==> src/rtl/heater_sequencer.sv <==
// Supervisory sequencer for the bang-bang heater regulator: ramps the regulator
// threshold, qualifies settling, and latches over-temperature / runaway faults.
module heater_sequencer #(
  parameter int         TICK_CYCLES    = 50000000,
  parameter logic [7:0] RAMP_STEP      = 8'd2,
  parameter logic [7:0] BAND           = 8'd3,
  parameter int         SETTLE_TICKS   = 5,
  parameter int         RUNAWAY_TICKS  = 30,
  parameter logic [7:0] MIN_RISE       = 8'd2,
  parameter logic [7:0] MAX_TEMP       = 8'd250,
  parameter logic [7:0] DEFAULT_TARGET = 8'd180
) (
  input  logic       i_Clock50MHz,
  input  logic       i_Reset,
  input  logic       i_Enable,
  input  logic [7:0] i_Target,
  input  logic       i_Target_Load,
  input  logic [7:0] i_Live,
  input  logic       i_Regulator,
  input  logic       i_Fault_Clear,
  output logic [7:0] o_Thresh,
  output logic       o_Heater,
  output logic       o_Ready,
  output logic       o_Fault,
  output logic [2:0] o_State
);

  localparam int TW = (TICK_CYCLES > 1) ? $clog2(TICK_CYCLES) : 1;

  typedef enum logic [2:0] {
    IDLE   = 3'd0,
    RAMP   = 3'd1,
    SETTLE = 3'd2,
    HOLD   = 3'd3,
    FAULT  = 3'd4
  } state_t;

  state_t        state;
  logic [TW-1:0] tick_cnt;
  logic [7:0]    r_target;
  logic [7:0]    settle_cnt;
  logic [15:0]   wd_cnt;
  logic [7:0]    wd_ref;
  logic          wd_armed;

  logic       tick;
  logic       active;
  logic       overtemp;
  logic       in_band;
  logic       wd_arm_cond;
  logic       runaway_trip;
  logic [8:0] live_diff;
  logic [8:0] thresh_up;
  logic [8:0] thresh_dn;
  logic [8:0] target_up;
  logic [7:0] target_clamped;

  assign tick     = (tick_cnt == TW'(TICK_CYCLES - 1));
  assign active   = (state == RAMP) || (state == SETTLE) || (state == HOLD);
  assign overtemp = (i_Live > MAX_TEMP);

  assign live_diff = (i_Live >= r_target) ? ({1'b0, i_Live} - {1'b0, r_target})
                                          : ({1'b0, r_target} - {1'b0, i_Live});
  assign in_band   = (live_diff <= {1'b0, BAND});

  // HOLD is deliberately exempt: the regulator cycling around setpoint is normal there.
  assign wd_arm_cond  = ((state == RAMP) || (state == SETTLE)) && o_Heater && (i_Live < o_Thresh);
  assign runaway_trip = wd_arm_cond && wd_armed && tick &&
                        (wd_cnt == 16'(RUNAWAY_TICKS - 1)) &&
                        ({1'b0, i_Live} < ({1'b0, wd_ref} + {1'b0, MIN_RISE}));

  assign thresh_up      = {1'b0, o_Thresh} + {1'b0, RAMP_STEP};
  assign thresh_dn      = {1'b0, o_Thresh} - {1'b0, RAMP_STEP};
  assign target_up      = {1'b0, r_target} + {1'b0, RAMP_STEP};
  assign target_clamped = (i_Target > MAX_TEMP) ? MAX_TEMP : i_Target;

  assign o_State = state;

  always_ff @(posedge i_Clock50MHz) begin
    if (i_Reset) begin
      state      <= IDLE;
      tick_cnt   <= '0;
      r_target   <= DEFAULT_TARGET;
      settle_cnt <= '0;
      wd_cnt     <= '0;
      wd_ref     <= '0;
      wd_armed   <= 1'b0;
      o_Thresh   <= '0;
      o_Heater   <= 1'b0;
      o_Ready    <= 1'b0;
      o_Fault    <= 1'b0;
    end else begin
      tick_cnt <= tick ? '0 : tick_cnt + 1'b1;

      if (!wd_arm_cond) begin
        wd_armed <= 1'b0;
        wd_cnt   <= '0;
      end else if (!wd_armed) begin
        wd_armed <= 1'b1;
        wd_ref   <= i_Live;
        wd_cnt   <= '0;
      end else if (tick) begin
        if (wd_cnt == 16'(RUNAWAY_TICKS - 1)) begin
          wd_cnt <= '0;
          wd_ref <= i_Live;
        end else begin
          wd_cnt <= wd_cnt + 16'd1;
        end
      end

      if (overtemp || runaway_trip) begin
        state      <= FAULT;
        o_Fault    <= 1'b1;
        o_Heater   <= 1'b0;
        o_Thresh   <= '0;
        o_Ready    <= 1'b0;
        settle_cnt <= '0;
      end else if (!i_Enable && active) begin
        state      <= IDLE;
        o_Heater   <= 1'b0;
        o_Thresh   <= '0;
        o_Ready    <= 1'b0;
        settle_cnt <= '0;
      end else if (i_Target_Load && (state != FAULT)) begin
        r_target <= target_clamped;
        if (active) begin
          state      <= RAMP;
          o_Heater   <= i_Regulator;
          o_Ready    <= 1'b0;
          settle_cnt <= '0;
        end
      end else begin
        case (state)
          IDLE: begin
            o_Heater <= 1'b0;
            o_Thresh <= '0;
            if (i_Enable && (r_target != 8'd0)) begin
              state    <= RAMP;
              o_Thresh <= i_Live;
              o_Heater <= i_Regulator;
            end
          end
          RAMP: begin
            o_Heater <= i_Regulator;
            if (o_Thresh == r_target) begin
              state      <= SETTLE;
              settle_cnt <= '0;
            end else if (tick) begin
              if (o_Thresh < r_target)
                o_Thresh <= (thresh_up >= {1'b0, r_target}) ? r_target : thresh_up[7:0];
              else
                o_Thresh <= ({1'b0, o_Thresh} <= target_up) ? r_target : thresh_dn[7:0];
            end
          end
          SETTLE: begin
            o_Heater <= i_Regulator;
            if (tick) begin
              if (!in_band) begin
                settle_cnt <= '0;
              end else if (settle_cnt == 8'(SETTLE_TICKS - 1)) begin
                state      <= HOLD;
                o_Ready    <= 1'b1;
                settle_cnt <= '0;
              end else begin
                settle_cnt <= settle_cnt + 8'd1;
              end
            end
          end
          HOLD: begin
            o_Heater <= i_Regulator;
            o_Ready  <= 1'b1;
            if (tick && !in_band) begin
              state      <= SETTLE;
              o_Ready    <= 1'b0;
              settle_cnt <= '0;
            end
          end
          FAULT: begin
            o_Fault  <= 1'b1;
            o_Heater <= 1'b0;
            o_Thresh <= '0;
            o_Ready  <= 1'b0;
            if (i_Fault_Clear) begin
              state   <= IDLE;
              o_Fault <= 1'b0;
            end
          end
          default: begin
            state    <= IDLE;
            o_Heater <= 1'b0;
            o_Thresh <= '0;
            o_Ready  <= 1'b0;
          end
        endcase
      end
    end
  end

endmodule

==> config.mk <==
export PLATFORM = asap7
export DESIGN_NAME = heater_sequencer
export DESIGN_NICKNAME = d
export VERILOG_FILES = /design/src/rtl/heater_sequencer.sv
export SDC_FILE = /design/constraint.sdc
export NUM_CORES = 1
export LEC_CHECK = 0
export BUFFER_PORTS_ARGS = -buffer_cell BUFx2_ASAP7_75t_R
export CAP_MARGIN = 40
export CORE_ASPECT_RATIO = 1.75
export CORE_MARGIN = 1
export CORE_UTILIZATION = 55
export CORNER = WC
export CTS_CLUSTER_DIAMETER = 15
export DETAILED_ROUTE_END_ITERATION = 16
export HOLD_SLACK_MARGIN = 2.0
export PLACE_DENSITY = 0.75
export SETUP_SLACK_MARGIN = 50.0
export SLEW_MARGIN = 25
export SYNTH_ARGS = -nofsm -noshare
export SYNTH_HDL_FRONTEND = slang
export SYNTH_SLANG_ARGS = --single-unit
==> constraint.sdc <==
# times in ps, capacitances in fF
create_clock -name i_Clock50MHz -period 895 [get_ports i_Clock50MHz]
set_input_delay 44.75 -clock i_Clock50MHz [delete_from_list [all_inputs] [get_ports i_Clock50MHz]]
set_output_delay 44.75 -clock i_Clock50MHz [all_outputs]
set_load 2 [all_outputs]
==> impl_metrics.env, run 1 <==
export IMPL_dp_worst_setup_slack_ps=74.1
export IMPL_synth_area_sq_um=91.8
export IMPL_synth_top_area_cell="DFFHQNx1"
export IMPL_arrival_ps=899
export IMPL_dpl_cell_area_sq_um=94.0
export IMPL_insertedDiodeCount=0
export IMPL_r2r_end="wd_cnt[15]"
export IMPL_first_pass_iters=4
export IMPL_start_kind="flip-flop"
export IMPL_dr_first_iter_drc_count=192
export IMPL_hold_start="i_Target[1]"
export IMPL_post_dp_hpwl_mm=1.53
export IMPL_r2r_start="tick_cnt[0]"
export IMPL_io_buffers=35
export IMPL_synth_top_cells_by_count="DFFHQNx1 (81), BUFx2 (64), NAND2x1 (64), AND3x1 (57), INVx1 (52)"
export IMPL_rsz0062_at_grt="no"
export IMPL_numCtsBuffers=9
export IMPL_end_kind="flip-flop"
export IMPL_reg2regPathDepth=10
export IMPL_grt_usage_pct=10.7
export IMPL_clock_sinks=81
export IMPL_fin_crit_ps=823
export IMPL_setup_tns_ps=0
export IMPL_yosysSeqAreaShare_pct=25.7
export IMPL_die_area_sq_um=225
export IMPL_ys_flop_type="DFFHQNx1"
export IMPL_drive_gt1_share_pct=36.8
export IMPL_rows=63
export IMPL_grt_first_pass_wirelength_mm=3.10
export IMPL_hold_violations=0
export IMPL_overflow=0
export IMPL_ys_ff_latch=81
export IMPL_whs_path_depth=4
export IMPL_routed_wl_mm=1.97
export IMPL_finalNetCount=786
export IMPL_skew_ps=8.15
export IMPL_antenna_left=0
export IMPL_stdcell_area_sq_um=96.4
export IMPL_r2r_setup_slack_ps=72
export IMPL_cts_tree="built"
export IMPL_status="completed"
export IMPL_synthTopCellsByArea="DFFHQNx1 (26%), NAND2x1 (6.1%), AND3x1 (5.4%), BUFx2 (5.1%), AO21x1 (4.9%)"
export IMPL_drc=0
export IMPL_io_pins=36
export IMPL_routedWlPerCell_microns=2.20
export IMPL_vias=7007
export IMPL_slew_headroom_pct=35.0
export IMPL_fin_crit_sh_pct=91.9
export IMPL_hp_class="primary input to flip-flop"
export IMPL_setup_viol=0
export IMPL_synth_top_area_share_pct=25.7
export IMPL_clockBufferDepth=2
export IMPL_worstSetupPathType="flip-flop to flip-flop"
export IMPL_crit_required_ps=972
export IMPL_grt_pass1_vias=6696
export IMPL_cts_resized=0
export IMPL_die_x_microns=11.8
export IMPL_final_max_slew_viol_count=0
export IMPL_whs_ps=12.8
export IMPL_area_growth_pct=4.95
export IMPL_synth_cells=766
export IMPL_p_per_area_nw_per_um2=2520
export IMPL_clk_latency_ps=97
export IMPL_finalWorstSetupSlack_ps=72.5
export IMPL_htree_levels=3
export IMPL_power_total_mw=0.243
export IMPL_maxCapViolations=0
export IMPL_syn_avg_cell_area_sq_um=0.120
export IMPL_postCtsSetupBuffers=0
export IMPL_cts_root_buf="BUFx4"
export IMPL_avgViaCountPerCell=7.84
export IMPL_die_h_microns=19.1
export IMPL_clk_pin_slew_ps=39
export IMPL_holdPathEnd="r_target[0]"
export IMPL_power_leakage_nw=1180
export IMPL_async_flop_share_pct=0
export IMPL_syn_nets=788
export IMPL_synth_distinct_cells=38
export IMPL_yosysWarnings=1
export IMPL_start_util_pct=55.5
export IMPL_synth_most_common_cell="DFFHQNx1"
export IMPL_grt_max_degree=22
export IMPL_fmax_mhz=1220
export IMPL_crit_fanout=7
export IMPL_irDropWorstVdd_mv=1.61
export IMPL_place_congestion=0.638
export IMPL_core_area_sq_um=165
export IMPL_tightest_slew_ps=208
==> layout by cell type (no fill, tap or decap), types with 5 or more instances in the layout <==
cell	netlist	final
OA211x2	37	37
AND2x2	45	45
XNOR2x2	22	22
AND3x1	57	57
BUFx2	64	52
OAI21x1	15	15
INVx1	52	52
AND4x1	12	12
AND5x1	7	7
DFFHQNx1	81	81
OR4x1	16	16
AO32x1	5	5
MAJx2	14	14
OR3x1	38	38
OA22x2	8	8
OR2x2	31	31
OR5x1	11	11
NAND2x1	64	64
AO211x2	5	5
BUFx4	0	9
AOI21x1	19	19
AO22x1	11	11
XOR2x2	15	15
OA21x2	32	32
AO221x1	14	14
NOR2x1	16	16
AO21x1	51	51
==> worst max-delay path: stages, from the launching register on <==
cell and delay (ps):
DFFHQNx1 108, OR5x1 95, OR3x1 83, OR5x1 80
OR5x1 88, OR5x1 86, OR4x1 79, OR3x1 62
OR2x2 45, XOR2x2 51, AND2x4 26
==> final cells by class <==
type,instances,area [sq um]
Inverter,52,2.27
Clock buffer,12,1.59
Tap cell,126,3.67
Clock inverter,3,0.248
Sequential cell,81,23.6
Multi-Input combinational cell,568,61.2
Fill cell,886,69.0
Timing Repair Buffer,52,3.79
==> how the worst max path moves through the flow <==
| stage | startpoint | endpoint | slack (ps) | cells after the start |
|---|---|---|---|---|
| finish | tick_cnt[0] | wd_cnt[15] | 72 | 10 |
| global route | tick_cnt[0] | wd_cnt[15] | 55 | 10 |
| CTS | tick_cnt[0] | wd_cnt[15] | 72 | 10 |
| detailed placement | tick_cnt[0] | wd_cnt[15] | 74 | 10 |
| global placement | tick_cnt[0] | wd_cnt[15] | 90 | 10 |
| floorplan | tick_cnt[0] | wd_cnt[15] | 106 | 11 |
==> registers in the layout, indices dropped and copies added (netlist names), 3 cells and up <==
| register | cells |
|---|---|
| o_State | 3 |
| tick_cnt | 26 |
| o_Thresh | 8 |
| wd_ref | 8 |
| r_target | 8 |
| wd_cnt | 16 |
| settle_cnt | 8 |
==> stage by stage <==
stage	utilization, %	std cells
final	58.3	894
after global routing	58.3	894
after CTS	58.2	893
after detailed placement	56.9	872
after global placement	56.9	872
after floorplan	-	766
==> layer usage <==
metal,global-route usage (%),up-vias,routed length (microns)
M7,0,-,0
M6,0,0,0
M5,3.64,0,80
M4,2.18,74,121
M3,26.2,337,1170
M2,18.7,3852,588
M1,-,2744,-
==> where the power goes <==
part	leakage, nW	switching [mW]	internal [mW]	total, mW
Clock	32.4	0.0301	0.0274	0.0575
Sequential	211	0.00684	0.0887	0.0958
Combinational	936	0.0444	0.0439	0.0893
Total	1180	0.0814	0.160	0.243
==> cells by family (layout without fill, tap and decap cells) <==
kind of cell / count (synthesis) / in the layout / share of synthesized area, %
and+or+nand+nor: 302 / 302 / 30.2
AOI/OAI and AO/OA: 215 / 215 / 28.0
buffers and inverters: 117 / 119 / 7.65
DFF: 81 / 81 / 25.7
xor gates and xnor gates: 37 / 37 / 6.46
adders and majority gates: 14 / 14 / 2.00
==> what timing repair did <==
item / in CTS / in global routing
hold endpoints to repair: 10 / 1
hold buffers: 6 / 1
setup endpoints to repair: 0 / 0
Note: power is estimated with default switching activity, not from simulation.
==> run 2: changes to the inputs <==
--- a/config.mk
+++ b/config.mk
@@ -5,6 +5,7 @@
 export SDC_FILE = /design/constraint.sdc
 export NUM_CORES = 1
 export LEC_CHECK = 0
+export ABC_AREA = 1
 export BUFFER_PORTS_ARGS = -buffer_cell BUFx2_ASAP7_75t_R
 export CAP_MARGIN = 40
 export CORE_ASPECT_RATIO = 1.75
==> impl_metrics.env, run 2 <==
export IMPL_status="completed"
export IMPL_hp_class="primary input to flip-flop"
export IMPL_power_total_mw=0.288
export IMPL_routed_wl_mm=2.05
export IMPL_start_util_pct=56.2
export IMPL_io_pins=36
export IMPL_synth_top_area_share_pct=23.0
export IMPL_rows=66
export IMPL_routedWlPerCell_microns=1.89
export IMPL_fmax_mhz=1310
export IMPL_start_kind="flip-flop"
export IMPL_worstSetupPathType="flip-flop to flip-flop"
export IMPL_die_area_sq_um=247
export IMPL_syn_avg_cell_area_sq_um=0.112
export IMPL_async_flop_share_pct=0
export IMPL_arrival_ps=836
export IMPL_cts_tree="built"
export IMPL_seqCellArea_sq_um=23.6
export IMPL_avgViaCountPerCell=6.75
export IMPL_die_h_microns=20.1
export IMPL_slew_headroom_pct=29.6
export IMPL_ys_ff_latch=81
export IMPL_antenna_left=0
export IMPL_grt_first_pass_wirelength_mm=3.27
export IMPL_largest_reg_flops=26
export IMPL_first_pass_iters=4
export IMPL_synth_top_area_cell="DFFHQNx1"
export IMPL_final_cell_mix="INVx1 (130), NAND2x1 (109), NOR2x1 (102), DFFHQNx1 (81), AOI21x1 (62)"
export IMPL_crit_fanout=11
export IMPL_reg2regPathDepth=16
export IMPL_io_buffers=35
export IMPL_synth_top_cells_by_count="INVx1 (130), NAND2x1 (109), NOR2x1 (102), DFFHQNx1 (81), AOI21x1 (62)"
export IMPL_numCtsBuffers=9
export IMPL_skew_ps=9.26
export IMPL_insertedDiodeCount=0
export IMPL_fin_crit_sh_pct=85.1
export IMPL_drc=0
export IMPL_yosysWarnings=1
export IMPL_maxCapViolations=0
export IMPL_overflow=0
export IMPL_syn_nets=935
export IMPL_post_dp_hpwl_mm=1.64
export IMPL_setup_viol=0
export IMPL_drive_gt1_share_pct=24.5
export IMPL_cts_root_buf="BUFx4"
export IMPL_whs_path_depth=4
export IMPL_synth_cells=913
export IMPL_area_growth_pct=6.83
export IMPL_clk_latency_ps=98
export IMPL_synth_area_sq_um=103
export IMPL_fin_crit_ps=762
export IMPL_core_area_sq_um=183
export IMPL_grt_max_degree=18
export IMPL_tightest_slew_ps=225
export IMPL_multi_input_area_sq_um=70.0
export IMPL_postCtsSetupBuffers=0
export IMPL_finalNetCount=968
export IMPL_p_per_area_nw_per_um2=2630
export IMPL_layout_commonest_cell="INVx1"
export IMPL_dp_worst_setup_slack_ps=113
export IMPL_final_max_slew_viol_count=0
export IMPL_clockBufferDepth=2
export IMPL_setup_tns_ps=0
export IMPL_dpl_cell_area_sq_um=106
export IMPL_fillers=1083
export IMPL_hold_buffers=11
export IMPL_grt_usage_pct=10.2
export IMPL_whs_ps=7.50
export IMPL_finalWorstSetupSlack_ps=133
export IMPL_clock_sinks=81
export IMPL_irDropWorstVdd_mv=1.05
export IMPL_clk_pin_slew_ps=41
export IMPL_stdcell_area_sq_um=110
export IMPL_power_leakage_nw=1270
export IMPL_die_x_microns=12.3
export IMPL_synth_most_common_cell="INVx1"
export IMPL_htree_levels=3
export IMPL_place_congestion=0.627
export IMPL_crit_required_ps=969
export IMPL_cts_resized=0
export IMPL_synthTopCellsByArea="DFFHQNx1 (23%), NAND2x1 (9.3%), NOR2x1 (8.7%), AOI21x1 (7.0%), OAI21x1 (6.2%)"
export IMPL_synth_distinct_cells=42
export IMPL_top_register="tick_cnt"
export IMPL_hold_violations=0
export IMPL_reg_top3="tick_cnt: 26 flops, wd_cnt: 16 flops"
export IMPL_vias=7308
export IMPL_ys_flop_type="DFFHQNx1"
export IMPL_grt_pass1_vias=6997
export IMPL_yosysSeqAreaShare_pct=23.0
export IMPL_dr_first_iter_drc_count=78
export IMPL_end_kind="flip-flop"
export IMPL_rsz0062_at_grt="no"
run 2: changes by cell type in the layout (fill, tap and decap cells not counted), moves of 36 or more:
cell / delta
NAND2x1: +45
OAI21x1: +40
AOI21x1: +43
NOR2x1: +86
OA211x2: -36
INVx1: +78
run 2: worst max-delay path, cell delays in order (launching register included):
cell      delay [ps]
DFFHQNx1         150
XNOR2x1           75
NOR2x2            46
AOI21x1           41
INVx2             18
AOI21x1           71
NOR2x1            42
OAI21x1           28
NAND2x1           22
INVx1             25
NAND2x2           22
OAI21x1           33
AOI21x1           31
BUFx4f            43
BUFx4f            39
OA21x2            31
NOR2x1            16
run 2: metal layers:
layer	part of all wire [%]	GRT usage, %	up-vias	wire length, microns
M1	-	-	3035	-
M2	32	19.0	3960	665
M3	58	24.7	272	1190
M4	5.5	1.69	41	113
M5	3.6	3.38	0	74
M6	0	0	0	0
M7	0	0	-	0
run 2: stage by stage:
| step | instances | util [%] |
|---|---|---|
| 6_report | 1083 | 60.0 |
| 5_1_grt | 1083 | 60.0 |
| 4_1_cts | 1079 | 59.8 |
| 3_5_place_dp | 1052 | 58.2 |
| 3_3_place_gp | 1052 | 58.2 |
| 2_1_floorplan | 913 | - |
run 2: where the power goes:
part | internal, mW | switching, mW | total, mW
registers | 0.0916 | 0.00873 | 0.100
clock network | 0.0296 | 0.0320 | 0.0616
logic | 0.0544 | 0.0705 | 0.126
run 2: kinds of logic (layout without fill, tap and decap cells):
logic type                 Yosys count  in the layout  share of synthesized area (%)
buffers and inverters              169            207                           8.82
and+or+nand+nor                    391            391                           35.8
DFF                                 81             81                           23.0
AOI/OAI and AO/OA                  215            215                           23.6
xor gates and xnor gates            49             49                           7.70
adders and majority gates            8              8                           1.02
run 2: layout make-up:
type	instances	share of cell area, %
tap	132	3.51
multi-input combinational	663	63.8
inverter	136	5.54
timing repair buffer	55	3.76
clock inverter	4	0.346
sequential	81	21.5
clock buffer	12	1.49
run 2: worst paths after layout:
check                            startpoint       endpoint  slack [ps]
worst max-delay path            r_target[2]  settle_cnt[3]         133
worst min-delay path            i_Target[0]    r_target[0]           7
worst max register to register  r_target[2]  settle_cnt[3]         133
worst min register to register   wd_cnt[15]     wd_cnt[15]          91
==> run 3: changes to the inputs <==
--- a/config.mk
+++ b/config.mk
@@ -5,11 +5,11 @@
 export SDC_FILE = /design/constraint.sdc
 export NUM_CORES = 1
 export LEC_CHECK = 0
-export ABC_AREA = 1
+export ABC_AREA = 0
 export BUFFER_PORTS_ARGS = -buffer_cell BUFx2_ASAP7_75t_R
 export CAP_MARGIN = 40
 export CORE_ASPECT_RATIO = 1.75
-export CORE_MARGIN = 1
+export CORE_MARGIN = 1.5
 export CORE_UTILIZATION = 55
 export CORNER = WC
 export CTS_CLUSTER_DIAMETER = 15
==> impl_metrics.env, run 3 (synthesized netlist as in run 1, its figures left out) <==
export IMPL_area_growth_pct=4.92
export IMPL_io_pins=36
export IMPL_drc=0
export IMPL_skew_ps=8.13
export IMPL_antenna_left=0
export IMPL_post_dp_hpwl_mm=1.53
export IMPL_die_area_sq_um=257
export IMPL_rsz0062_at_grt="no"
export IMPL_crit_fanout=7
export IMPL_die_h_microns=20.1
export IMPL_clk_pin_slew_ps=39
export IMPL_start_util_pct=56.4
export IMPL_final_max_slew_viol_count=0
export IMPL_power_leakage_nw=1180
export IMPL_arrival_ps=901
export IMPL_dpl_cell_area_sq_um=94.0
export IMPL_final_cell_mix="DFFHQNx1 (81), NAND2x1 (64), AND3x1 (57), INVx1 (52)"
export IMPL_finalNetCount=785
export IMPL_hold_violations=0
export IMPL_cts_tree="built"
export IMPL_stdcell_area_sq_um=96.3
export IMPL_layout_commonest_cell="DFFHQNx1"
export IMPL_end_kind="flip-flop"
export IMPL_gr_usage_m2_pct=16.2
export IMPL_use_m4_pct=1.55
export IMPL_first_pass_iters=4
export IMPL_htree_levels=3
export IMPL_fin_crit_ps=823
export IMPL_vias=7123
export IMPL_worstSetupPathType="flip-flop to flip-flop"
export IMPL_io_buffers=35
export IMPL_insertedDiodeCount=0
export IMPL_slew_headroom_pct=33.6
export IMPL_top_register="tick_cnt"
export IMPL_irDropWorstVdd_mv=1.14
export IMPL_grt_pass1_vias=6663
export IMPL_m2Wirelength_microns=602
export IMPL_wl_m4_microns=140
export IMPL_grt_first_pass_wirelength_mm=3.12
export IMPL_clk_latency_ps=96
export IMPL_avgViaCountPerCell=7.99
export IMPL_grt_use_m3_pct=22.2
export IMPL_rows=62
export IMPL_place_congestion=0.610
export IMPL_grt_max_degree=22
export IMPL_routedWlPerCell_microns=2.21
export IMPL_clockBufferDepth=2
export IMPL_core_area_sq_um=163
export IMPL_die_x_microns=12.8
export IMPL_cts_root_buf="BUFx4"
export IMPL_reg_top3="tick_cnt: 26 flops, wd_cnt: 16 flops"
export IMPL_setup_tns_ps=0
export IMPL_clock_sinks=81
export IMPL_start_kind="flip-flop"
export IMPL_fillers=886
export IMPL_maxCapViolations=0
export IMPL_fmax_mhz=1210
export IMPL_largest_reg_flops=26
export IMPL_routed_wl_mm=1.97
export IMPL_grt_busiest_layer="M3"
export IMPL_drive_gt1_share_pct=36.8
export IMPL_grt_usage_pct=9.06
export IMPL_dr_first_iter_drc_count=155
export IMPL_fin_crit_sh_pct=92.0
export IMPL_setup_viol=0
export IMPL_numCtsBuffers=9
export IMPL_crit_required_ps=972
export IMPL_wl_m3_mm=1.15
export IMPL_status="completed"
export IMPL_tightest_slew_ps=212
export IMPL_hp_class="primary input to flip-flop"
export IMPL_overflow=0
export IMPL_p_per_area_nw_per_um2=2530
## run 3: cell count changes in the layout (fill, tap and decap cells not counted), sizes merged, moves of 11 or more
cell,delta
AO221,+14
AOI21,-43
INV,-86
NAND2,-48
NAND3,-12
NOR2,-92
OA211,+36
OAI21,-40
OR2,+26
OR3,+24
OR4,+11
XNOR2,+13
XOR2,-25
## run 3: final cells by class
type | instances | area [sq um] | area share, %
Multi-Input combinational cell | 568 | 61.2 | 63.5
Sequential cell | 81 | 23.6 | 24.5
Timing Repair Buffer | 51 | 3.72 | 3.86
Tap cell | 124 | 3.62 | 3.75
Inverter | 52 | 2.27 | 2.36
Clock buffer | 14 | 1.76 | 1.83
Clock inverter | 2 | 0.175 | 0.182
## run 3: power by group
group          leakage [nW]  switching [mW]  internal (mW)
combinational           936          0.0444         0.0439
sequential              211         0.00699         0.0887
clock                  34.2          0.0295         0.0292
## run 3: path summary, 6_finish.rpt
check | from | end | slack (ps) | cells after the start
setup / recovery | tick_cnt[0] | wd_cnt[15] | 72 | 10
hold / removal | i_Regulator | o_Heater | 9 | 3
setup reg to reg | tick_cnt[0] | wd_cnt[15] | 72 | 10
hold reg to reg | o_Ready | o_Ready | 98 | 2
## run 3: stage by stage
| stage | worst slack (ps) | std cells | power (mW) | hold WS, ps | utilization (%) |
|---|---|---|---|---|---|
| finish | 71.6 | 892 | 0.244 | 8.97 | 59.2 |
| global route | 56.0 | 892 | 0.250 | 2.53 | 59.2 |
| CTS | 73.2 | 892 | 0.244 | 5.83 | 59.2 |
| detailed placement | 75.7 | 870 | 0.187 | 88.3 | 57.8 |
| global placement | 91.3 | 870 | 0.186 | 90.0 | 57.8 |
| floorplan | 106 | 766 | 0.177 | 78.4 | - |
## run 3: worst max-delay path, stage by stage, from the launching register on
cell	delay, ps
DFFHQNx1	108
OR5x1	98
OR3x1	84
OR5x1	78
OR5x1	88
OR5x1	87
OR4x1	80
OR3x1	62
OR2x2	44
XOR2x2	51
AND2x4	26
## run 3: metal layers
| metal | share of wire [%] | up-vias |
|---|---|---|
| M3 | 58 | 401 |
| M4 | 7.1 | 64 |
| M6 | 0 | 0 |
| M1 | - | 2743 |
| M5 | 3.9 | 0 |
| M2 | 30 | 3915 |
| M7 | 0 | - |
## run 3: repair_timing
item / 4_1_cts / 5_1_grt
endpoints found under the hold margin: 10 / 0
hold buffers: 6 / 0
setup buffers: 0 / 0
resized for setup: 0 / 0
